--- src/rtl/fpu_sched_pkg.sv ---
// Shared types and default widths for the slow FPU scheduler and its write-port arbiter.
package fpu_sched_pkg;

  localparam int XLEN_DEF      = 32;
  localparam int OP_W_DEF      = 3;
  localparam int MAX_DEFER_DEF = 3;
  localparam int REG_W         = 5;

  typedef enum logic [2:0] {
    IDLE,
    ISSUE,
    BUSY,
    HOLD,
    DRAIN
  } sched_state_t;

  typedef enum logic [OP_W_DEF-1:0] {
    FDIV,
    FSQRT,
    FCVT_WS,
    FCVT_SW
  } slow_fpu_op_t;

endpackage

--- src/rtl/fpu_wb_arbiter.sv ---
// FPU regfile write-port mux: the buffered slow result competes with the fast pipe,
// and takes priority once it has lost MAX_DEFER consecutive rounds.
module fpu_wb_arbiter
  import fpu_sched_pkg::*;
#(
  parameter int XLEN      = XLEN_DEF,
  parameter int MAX_DEFER = MAX_DEFER_DEF
) (
  input  logic             clk,
  input  logic             rstn,
  input  logic             hold,
  input  logic             flush,
  input  logic             clear,
  input  logic             fast_wb_valid,
  input  logic [REG_W-1:0] fast_wb_rd,
  input  logic [XLEN-1:0]  fast_wb_data,
  input  logic [REG_W-1:0] slow_rd,
  input  logic [XLEN-1:0]  slow_data,
  output logic             wb_en,
  output logic [REG_W-1:0] wb_rd,
  output logic [XLEN-1:0]  wb_data,
  output logic             fast_wb_stall,
  output logic             slow_write
);

  localparam int CNT_W = (MAX_DEFER < 1) ? 1 : $clog2(MAX_DEFER + 1);

  logic [CNT_W-1:0] defer_cnt;
  logic             at_limit;
  logic             contend;

  assign at_limit = (defer_cnt == CNT_W'(MAX_DEFER));
  // A flush in HOLD drops the slow result, so only the fast pipe can write.
  assign contend  = hold && !flush;

  // NOTE: every output gets a default before the override so no latch is inferred.
  always_comb begin
    slow_write    = contend && (!fast_wb_valid || at_limit);
    wb_en         = fast_wb_valid;
    wb_rd         = fast_wb_rd;
    wb_data       = fast_wb_data;
    fast_wb_stall = 1'b0;
    if (slow_write) begin
      wb_en         = 1'b1;
      wb_rd         = slow_rd;
      wb_data       = slow_data;
      fast_wb_stall = fast_wb_valid;
    end
  end

  // NOTE: sequential state uses non-blocking assignments only.
  always_ff @(posedge clk or negedge rstn) begin
    if (!rstn) begin
      defer_cnt <= '0;
    end else if (clear) begin
      defer_cnt <= '0;
    end else if (contend && fast_wb_valid && !at_limit) begin
      defer_cnt <= defer_cnt + 1'b1;
    end
  end

endmodule

--- src/rtl/slow_fpu_scheduler.sv ---
// Single-outstanding sequencer for the multi-cycle FPU with result buffer and RAW/WAW hazard
// reporting. Optional perf counters are enabled by defining SLOW_FPU_PERF_CNT_EN.
module slow_fpu_scheduler
  import fpu_sched_pkg::*;
#(
  parameter int XLEN      = XLEN_DEF,
  parameter int OP_W      = OP_W_DEF,
  parameter int MAX_DEFER = MAX_DEFER_DEF
) (
  input  logic             clk,
  input  logic             rstn,
  input  logic             dispatch_valid,
  output logic             dispatch_ready,
  input  logic [OP_W-1:0]  dispatch_op,
  input  logic [REG_W-1:0] dispatch_rd,
  input  logic             flush,
  output logic             fpu_start,
  output logic [OP_W-1:0]  fpu_op,
  input  logic             fpu_done,
  input  logic [XLEN-1:0]  fpu_result,
  input  logic             fast_wb_valid,
  input  logic [REG_W-1:0] fast_wb_rd,
  input  logic [XLEN-1:0]  fast_wb_data,
  output logic             fast_wb_stall,
  output logic             wb_en,
  output logic [REG_W-1:0] wb_rd,
  output logic [XLEN-1:0]  wb_data,
  input  logic [REG_W-1:0] chk_rs1,
  input  logic [REG_W-1:0] chk_rs2,
  input  logic [REG_W-1:0] chk_rs3,
  input  logic [REG_W-1:0] chk_rd,
  input  logic             chk_rs1_v,
  input  logic             chk_rs2_v,
  input  logic             chk_rs3_v,
  input  logic             chk_rd_v,
`ifdef SLOW_FPU_PERF_CNT_EN
  output logic [31:0]      perf_busy_cycles,
  output logic [31:0]      perf_defer_cycles,
  output logic [31:0]      perf_hazard_cycles,
`endif
  output logic             hazard
);

  sched_state_t     state;
  logic [OP_W-1:0]  pend_op;
  logic [REG_W-1:0] pend_rd;
  logic [XLEN-1:0]  res_buf;
  logic             accept;
  logic             capture;
  logic             slow_write;
  logic             chk_hit;
  logic             active;

  assign dispatch_ready = (state == IDLE);
  assign accept         = dispatch_valid && dispatch_ready && !flush;
  assign capture        = (state == BUSY) && fpu_done && !flush;
  assign fpu_op         = pend_op;

  assign chk_hit = (chk_rs1_v && (chk_rs1 == pend_rd)) ||
                   (chk_rs2_v && (chk_rs2 == pend_rd)) ||
                   (chk_rs3_v && (chk_rs3 == pend_rd)) ||
                   (chk_rd_v  && (chk_rd  == pend_rd));
  assign active  = (state == ISSUE) || (state == BUSY) || (state == HOLD);
  // The pending destination is committed during the slow write, so decode may proceed.
  assign hazard  = active && chk_hit && !slow_write;

  fpu_wb_arbiter #(
    .XLEN      (XLEN),
    .MAX_DEFER (MAX_DEFER)
  ) u_wb_arb (
    .clk           (clk),
    .rstn          (rstn),
    .hold          (state == HOLD),
    .flush         (flush),
    .clear         (capture),
    .fast_wb_valid (fast_wb_valid),
    .fast_wb_rd    (fast_wb_rd),
    .fast_wb_data  (fast_wb_data),
    .slow_rd       (pend_rd),
    .slow_data     (res_buf),
    .wb_en         (wb_en),
    .wb_rd         (wb_rd),
    .wb_data       (wb_data),
    .fast_wb_stall (fast_wb_stall),
    .slow_write    (slow_write)
  );

  // NOTE: the data registers are reset as well so outputs such as fpu_op never show X.
  always_ff @(posedge clk or negedge rstn) begin
    if (!rstn) begin
      state     <= IDLE;
      pend_op   <= '0;
      pend_rd   <= '0;
      res_buf   <= '0;
      fpu_start <= 1'b0;
    end else begin
      fpu_start <= accept;
      unique case (state)
        IDLE: if (accept) begin
          pend_op <= dispatch_op;
          pend_rd <= dispatch_rd;
          state   <= ISSUE;
        end
        ISSUE: state <= flush ? DRAIN : BUSY;
        BUSY: begin
          if (fpu_done && flush)  state <= IDLE;
          else if (fpu_done) begin
            res_buf <= fpu_result;
            state   <= HOLD;
          end
          else if (flush)         state <= DRAIN;
        end
        HOLD:  if (flush || slow_write) state <= IDLE;
        DRAIN: if (fpu_done)            state <= IDLE;
        default:                        state <= IDLE;
      endcase
    end
  end

`ifdef SLOW_FPU_PERF_CNT_EN
  logic fast_won;
  assign fast_won = (state == HOLD) && !flush && fast_wb_valid && !slow_write;

  always_ff @(posedge clk or negedge rstn) begin
    if (!rstn) begin
      perf_busy_cycles   <= '0;
      perf_defer_cycles  <= '0;
      perf_hazard_cycles <= '0;
    end else begin
      if ((state != IDLE) && (perf_busy_cycles != '1))  perf_busy_cycles   <= perf_busy_cycles + 32'd1;
      if (fast_won && (perf_defer_cycles != '1))        perf_defer_cycles  <= perf_defer_cycles + 32'd1;
      if (hazard && (perf_hazard_cycles != '1))         perf_hazard_cycles <= perf_hazard_cycles + 32'd1;
    end
  end
`endif

endmodule
--- config.mk ---
export PLATFORM = asap7
export DESIGN_NAME = slow_fpu_scheduler
export DESIGN_NICKNAME = d
export VERILOG_FILES = /design/src/rtl/fpu_sched_pkg.sv /design/src/rtl/fpu_wb_arbiter.sv /design/src/rtl/slow_fpu_scheduler.sv
export SDC_FILE = /design/constraint.sdc
export NUM_CORES = 1
export LEC_CHECK = 0
export ABC_CLOCK_PERIOD_IN_PS = 290
export BUFFER_PORTS_ARGS = -buffer_cell BUFx2_ASAP7_75t_R
export CAP_MARGIN = 20
export CORE_AREA = 3 3 15 10.5
export CORNER = TC
export DETAILED_ROUTE_END_ITERATION = 10
export DIE_AREA = 0 0 18 13.5
export GPL_ROUTABILITY_DRIVEN = 0
export PLACE_DENSITY = 0.91
export RECOVER_POWER = 50
export SLEW_MARGIN = 15
export SYNTH_ARGS = -nofsm -noshare
export SYNTH_HDL_FRONTEND = slang
export SYNTH_SLANG_ARGS = --single-unit
--- constraint.sdc ---
# times in ps, capacitances in fF
create_clock -name clk -period 290 [get_ports clk]
set_input_delay 14.5 -clock clk [delete_from_list [all_inputs] [get_ports clk]]
set_output_delay 14.5 -clock clk [all_outputs]
set_load 1 [all_outputs]
==> impl_results.md, run 1 <==
- Tot GR Track Use: 0.0725
- Outcome: complete, but fails checks
- Clock skew: 3.33 ps
- Clock sink count: 46
- Fin nets: 687
- Mean area per synthesized cell: between 0.1 and 0.15 um^2
- Max_slew headroom: 0.332
- Vias per cell: between 6 and 7
- Pin count of the biggest net entering global routing: 47
- Reg clk slew, reported paths: 26 ps
- Critical Path RT: approximately 280 ps
- DIE HEIGHT: about 14 um
- Ranking of synthesized cells by area: DFFASRHQNx1 (42%), NOR2x1 (17%), AO21x1 (15%), XOR2x2 (7.0%), BUFx6f (2.5%)
- RSZ-0062 raised after global routing: yes
- Multi-input logic area: 22.6 um^2
- Setup ws final: -36.2 ps
- Leading cell type in the layout, fill and taps excluded: BUFx2
- Crit-path cells: INVx2, OR3x1, OR3x2, BUFx6f, BUFx12f, OA211x2, BUFx3
- 1st-iter DRT viols: 89
- Synth area leader: DFFASRHQNx1
- Wire per inst: 2.38 um
- Fin. Hold Viols: 0
- Max Cap Violations: 0
- Setup CP Type: reg2out
- First-pass GRT wire length: 2190 um
- Uppermost layer routed: M5
- Clk root buf: BUFx4
- H-tree depth: 2
- Die Span X: 18 um
- M3 Routed Length: 633 um
- CTS tree: done
- Mapped Cells: 297
- Share of layout cells above drive strength 1: 0.582
- Antenna cells: 0
- Core area: ~84 um^2
- Min-delay worst type: in2reg
- Failing checks: negative setup slack
- Slowest-stage cell, CP: DFFASRHQNx1
- Dpl cells: 530
- 1st-pass router iterations: 2
- Yosys warning total: 1
- TritonCTS buffer count: 5
- # rows: 26
- Max Buffers Root-to-Sink: 2
- HPWL after detailed placement: 1080 um
- Top cell type's share of synthesized area: 0.421
- Die ar.: 243 um^2
- LEAKAGE: 54.1 nW
- DRC violations left: 0
- Placement Setup Slack: 1.70 ps
- Flops & latches, synth: between 40 and 50
- Synth Cell Area: between 40 and 50 um^2
- Pwr/cell area: 15300 nW/um^2
- Post-layout util: 0.789
- WL M2: 448 um
- Tot Pwr: 0.00101 W
- M4 routed WL: roughly 270 um
- Via Count: around 4000
- Crit path DAT: between 300 and 400 ps
- ANT nets after route: 0
- Final Cycle Share: 1.12
- Layout area overhead: 59.4%
- Crit. End Element: primary output
- Finish-stage setup viols: 39
- Overflow after GRT: 0
- # fillers: around 380
- Finished Layout Cells: 633
- Worst-path fanout max: 6
- Critical Path Max Stage Delay: around 66 ps
- Critical Path Start Type: register
- Final WL: 1510 um
- I/O pins: 152
- Commonest cells after routing, fill and taps aside: BUFx2 (195), AO21x1 (69), NOR2x1 (50)
- Skew-Pair Late Insertion Delay: 57 ps
- Worst ir drop on vdd: 4790 uV
- PortBufs: 151
- Library cells used by synthesis: 26
- Fin crit period: 326 ps
- Worst slew pin tran: between 200 and 250 ps
- Sequential cell area: 17.4 um^2
- Max-slew violations: 0
- Vias in the first global route: roughly 3900
- Peak Freq: 3070 MHz
- Sequential share of the synthesized area: 0.421
- Setup TNS: -1199 ps
- Initial Utilization: 0.495
==> metal layers <==
metal / vias to the layer above / global-route usage
M1: 1496 / -
M2: 2036 / 0.128
M3: 366 / 0.133
M4: 106 / 0.0571
M5: 0 / 0.0417
M6: 0 / 0
M7: - / 0
==> path summary, 6_finish.rpt <==
| check | slack [ps] | from | cells after the start | end |
|---|---|---|---|---|
| max | -36 | state[2]$_DFFE_PN0P_ | 7 | hazard |
| min | 2 | fpu_done | 4 | state[1]$_DFFE_PN0P_ |
| max in group asynchronous | 235 | rstn | 2 | pend_rd[2]$_DFFE_PN0P_ |
| min reg2reg | 58 | u_wb_arb.defer_cnt[1]$_DFFE_PN0P_ | 1 | u_wb_arb.defer_cnt[1]$_DFFE_PN0P_ |
| max reg2reg | 29 | state[2]$_DFFE_PN0P_ | 6 | res_buf[12]$_DFFE_PN0P_ |
| min in group asynchronous | 5 | rstn | 2 | res_buf[7]$_DFFE_PN0P_ |
==> power by group <==
group	switching, W	internal [W]
clock network	0.0000587	0.0000395
registers	0.000124	0.000317
logic	0.000185	0.000286
==> through the flow <==
stage	hold slack, ps	area (um^2)
3_3_place_gp	39.2	54.3
6_report	1.98	66.1
5_1_grt	0.803	66.1
3_5_place_dp	39.6	54.3
2_1_floorplan	-6.66	43.4
4_1_cts	0.183	65.1
==> area by class of cell <==
type / instances / area share
sequential: 46 / 0.264
multi-input combinational: 213 / 0.343
tap: 52 / 0.0229
clock buffer: 7 / 0.00993
inverter: 14 / 0.00949
clock inverter: 1 / 0.00110
tie: 46 / 0.0304
timing repair buffer: 254 / 0.320
==> sequential cells by signal, summed over array words and instances, names as in the netlist <==
name	count
state	3
u_wb_arb.defer_cnt	2
fpu_op	3
pend_rd	5
res_buf	32
fpu_start	1
==> what timing repair did <==
item	CTS	global route
pin swaps	3	2
resized for setup	78	22
hold buffers	80	1
setup endpoints to repair	39	39
cloned	8	0
hold endpoints to repair	86	1
setup buffers	5	1
==> Yosys cell counts <==
| cell | instances |
|---|---|
| NOR2x1 | 80 |
| AO21x1 | 69 |
| DFFASRHQNx1 | 46 |
| XOR2x2 | 18 |
| INVx1 | 13 |
| AO21x2 | 10 |
| BUFx2 | 8 |
| AND4x1 | 7 |
| BUFx3 | 7 |
| BUFx6f | 7 |
| OA21x2 | 7 |
| AND3x1 | 4 |
| AND2x2 | 3 |
| AO32x1 | 2 |
| AOI22x1 | 2 |
| NAND2x1 | 2 |
| OA211x2 | 2 |
| OR3x1 | 2 |
| AND3x4 | 1 |
| AOI21x1 | 1 |
| BUFx12f | 1 |
| INVx2 | 1 |
| OA31x2 | 1 |
| OR2x2 | 1 |
| TIEHIx1 | 1 |
| XNOR2x2 | 1 |
==> critical path, delay by kind of cell, from the launching register on <==
family	cells	cell delay (ps)
flops	1	66
buf+inv	4	78
compound gates	1	35
simple gates	2	73
==> cell families (layout without fill, tap and decap cells) <==
family / count (synthesis) / in the layout / share of synthesized area
compound gates: 94 / 94 / 0.214
xor+xnor: 19 / 19 / 0.0735
buf+inv: 37 / 276 / 0.0749
flops: 46 / 46 / 0.421
other cells: 1 / 46 / 0.00105
simple gates: 100 / 100 / 0.216
No activity file was read; power rests on OpenSTA's default activity.
==> run 2, diff against run 1 <==
ABC_AREA = 1   (was default)
CORE_AREA = 3 3 15.4 10.7   (was 3 3 15 10.5)
DIE_AREA = 0 0 18.4 13.7   (was 0 0 18 13.5)
PLACE_DENSITY = 0.9   (was 0.91)
==> impl_results.md, run 2 <==
- Final Cycle Share: 1.07 (-0.0510)
- # fillers: 385 (+1.6%)
- Yosys warning total: 1 (unchanged)
- Final WL: 1610 um (+6.6%)
- Reg clk slew, reported paths: 26 ps (about the same)
- Max Cap Violations: 0 (unchanged)
- Critical Path Max Stage Delay: 70 ps (+4 ps)
- Setup ws final: -21.4 ps (+14.8 ps)
- DIE HEIGHT: 13.7 um (+1.5%)
- Max reg flops: 32 (unchanged)
- Largest regs: res_buf (32), pend_rd (5)
- Max-slew violations: 0 (unchanged)
- Mapped Cells: 316 (+6.4%)
- Asr flop ratio synth: 1.00 (unchanged)
- Max Buffers Root-to-Sink: 2 (unchanged)
- Share of layout cells above drive strength 1: 0.514 (-0.0679)
- Hold Path Origin: fpu_done
- R2r worst-path depth: 9 (+3)
- Clock sink count: 46 (unchanged)
- Via Count: 4242 (+5.9%)
- ANT nets after route: 0 (unchanged)
- Finish-stage setup viols: 38 (-2.6%)
- Delay-heaviest family, CP: buffers and inverters
- Leading cell type in the layout, fill and taps excluded: BUFx2
- HPWL after detailed placement: 1120 um (+3.5%)
- Worst slew pin tran: 215 ps (+1.43 ps)
- WL M2: 476 um (+6.3%)
- Tot GR Track Use: 0.0709 (-0.00161)
- WP buf/inv: 4 (unchanged)
- Fin crit period: 311 ps (-14.8 ps)
- Outcome: complete, but fails checks
- Pin count of the biggest net entering global routing: 49 (+4.3%)
- Crit path DAT: 297 ps (-15 ps)
- Synth area leader: DFFASRHQNx1
- Placement Setup Slack: 6.66 ps (+4.96 ps)
- Ranking of synthesized cells by area: DFFASRHQNx1 (40%), NOR2x1 (17%), AO21x1 (16%), XOR2x2 (7.3%), NAND2x1 (4.8%)
- Most common cell in the synthesized netlist: NOR2x1
- Slowest-stage cell, CP: DFFASRHQNx1
- Setup CP Type: reg2out
- Clock skew: 3.32 ps (-0.00336 ps)
- 1st-pass router iterations: 4 (+2)
- CTS tree: done
- Crit-path cells: INVx3, NAND2x2, NOR2x2, NAND2x2, BUFx6f, BUFx12f, NOR2x1, AO21x1, BUFx2
- PortBufs: 151 (unchanged)
- Clk root buf: BUFx4
- Mean area per synthesized cell: 0.140 um^2 (about the same)
- Critical Path Start Type: register
- Min-delay worst type: in2reg
- Layout area overhead: 55.2%
- Library cells used by synthesis: 24 (-7.7%)
- Skew-Pair Late Insertion Delay: 57 ps (about the same)
- Fin nets: 721 (+4.9%)
- Multi-input logic area: 23.5 um^2 (+3.9%)
- Post-layout util: 0.759 (-0.0300)
- Hold path endpoint: state[1]$_DFFE_PN0P_
- Vias per cell: 6.34 (+0.24%)
- Top cell type's share of synthesized area: 0.396 (-0.0250)
- Sequential share of the synthesized area: 0.396 (-0.0250)
- Critical Path RT: 276 ps (about the same)
- Finished Layout Cells: 669 (+5.7%)
- # rows: 27 (+3.8%)
- Peak Freq: 3210 MHz (+4.7%)
- Initial Utilization: 0.489 (-0.00587)
- Max_slew headroom: 0.327 (-0.00447)
- I/O pins: 152 (unchanged)
- Pwr/cell area: 15700 nW/um^2 (+3.0%)
- M4 routed WL: 294 um (+8.5%)
- Crit. End Element: primary output
- First-pass GRT wire length: 2240 um (+2.2%)
- Die Span X: 18.4 um (+2.2%)
- Commonest cells after routing, fill and taps aside: BUFx2 (222), AO21x1 (79), NOR2x1 (76)
- Antenna cells: 0 (unchanged)
- Vias in the first global route: 4009 (+3.3%)
- Core area: 90.1 um^2 (+7.6%)
- Reg with most FFs: res_buf
- LEAKAGE: 55.6 nW (+2.7%)
- Flops & latches, synth: 46 (unchanged)
- Worst ir drop on vdd: 4380 uV (-8.5%)
- Synth cell count leaders: NOR2x1 (84), AO21x1 (79), DFFASRHQNx1 (46)
- Wire per inst: 2.40 um (+0.83%)
- 1st-iter DRT viols: 141 (+58%)
- Sequential cell area: 17.4 um^2 (unchanged)
- DRC violations left: 0 (unchanged)
- Reg-to-Reg Start: state[1]$_DFFE_PN0P_
- TritonCTS buffer count: 5 (unchanged)
- Fin. Hold Viols: 0 (unchanged)
- Cells on Worst Hold Path: 5 (+1)
- M3 Routed Length: 687 um (+8.5%)
- Synth Cell Area: 44.1 um^2 (+6.3%)
- Die ar.: 252 um^2 (+3.7%)
- Overflow after GRT: 0 (unchanged)
- Dpl cells: 549 (+3.6%)
- H-tree depth: 2 (unchanged)
- Worst-path fanout max: 6 (unchanged)
- Ys flop type: DFFASRHQNx1
- RSZ-0062 raised after global routing: yes
- R2r setup slk: 2 ps (-27 ps)
- Failing checks: negative setup slack
- R2r endpoint: u_wb_arb.defer_cnt[0]$_DFFE_PN0P_
- Crit path top cell by count: NAND2x2
## run 2: cell count changes after synthesis, moves of 6 or more
| cell | delta |
|---|---|
| AND4x1 | -6 |
| AO21x1 | +10 |
| AO21x2 | -9 |
| NAND2x1 | +22 |
| OA21x2 | -7 |
| OAI21x1 | +6 |
## run 2: worst max path at each step
stage	from	to	slack, ps	cells after the start
floorplan	state[1]$_DFFE_PN0P_	res_buf[0]$_DFFE_PN0P_	42	7
global placement	state[1]$_DFFE_PN0P_	wb_data[17]	15	8
detailed placement	state[1]$_DFFE_PN0P_	wb_data[30]	7	8
CTS	state[0]$_DFFE_PN0P_	wb_data[25]	-21	9
global route	state[2]$_DFFE_PN0P_	wb_data[25]	-34	8
finish	state[1]$_DFFE_PN0P_	wb_data[3]	-21	9
## run 2: tightest hold or removal path, cell delays in order
cell and delay (ps):
BUFx2 13, BUFx2 17, AOI21x1 11, OAI21x1 13
NAND2x1 7
## run 2: layout make-up
class                      count  area share
timing repair buffer         269       0.326
tap                           54      0.0230
inverter                      13     0.00916
clock buffer                   8      0.0141
tie                           46      0.0294
sequential                    46       0.255
multi-input combinational    233       0.344
## run 2: stage by stage
| step | hold slack (ps) | total power [W] | cell area [um^2] | TNS (ps) |
|---|---|---|---|---|
| after floorplan | -6.66 | 0.000786 | 46.1 | 0 |
| after global placement | 39.1 | 0.000845 | 56.3 | 0 |
| final | 3.01 | 0.00108 | 68.4 | -643 |
| after global routing | 2.76 | 0.00111 | 68.4 | -1145 |
| after detailed placement | 39.5 | 0.000858 | 56.3 | 0 |
| after CTS | 2.23 | 0.00102 | 65.5 | -666 |
## run 2: report_power, final
group          total [W]  internal (W)  switching [W]
logic           0.000546      0.000306       0.000241
registers       0.000411      0.000321      0.0000900
clock network   0.000120     0.0000606      0.0000596
total            0.00108      0.000687       0.000390
## run 2: kinds of logic (layout without fill, tap and decap cells)
logic type | count (synthesis) | in the layout | share of synthesized area
buffers and inverters | 36 | 290 | 0.0860
other | 1 | 46 | 0.000992
DFF | 46 | 46 | 0.396
xor gates and xnor gates | 20 | 20 | 0.0728
and+or+nand+nor | 122 | 122 | 0.256
AOI/OAI and AO/OA | 91 | 91 | 0.189
## run 2: routing by layer
| layer | vias up | GRT usage | share of wire |
|---|---|---|---|
| M4 | 104 | 0.0548 | 0.18 |
| M5 | 2 | 0.0376 | 0.094 |
| M1 | 1563 | - | - |
| M7 | - | 0 | 0 |
| M2 | 2161 | 0.133 | 0.30 |
| M6 | 0 | 0 | 0 |
| M3 | 412 | 0.126 | 0.43 |
## run 2: timing repair
action / in CTS / in global routing
cloned: 7 / 5
pin swaps: 3 / 3
setup buffers: 8 / 9
hold buffers: 83 / 0
hold endpoints to repair: 67 / 0
resized for setup: 22 / 31
endpoints found under the setup margin: 38 / 43
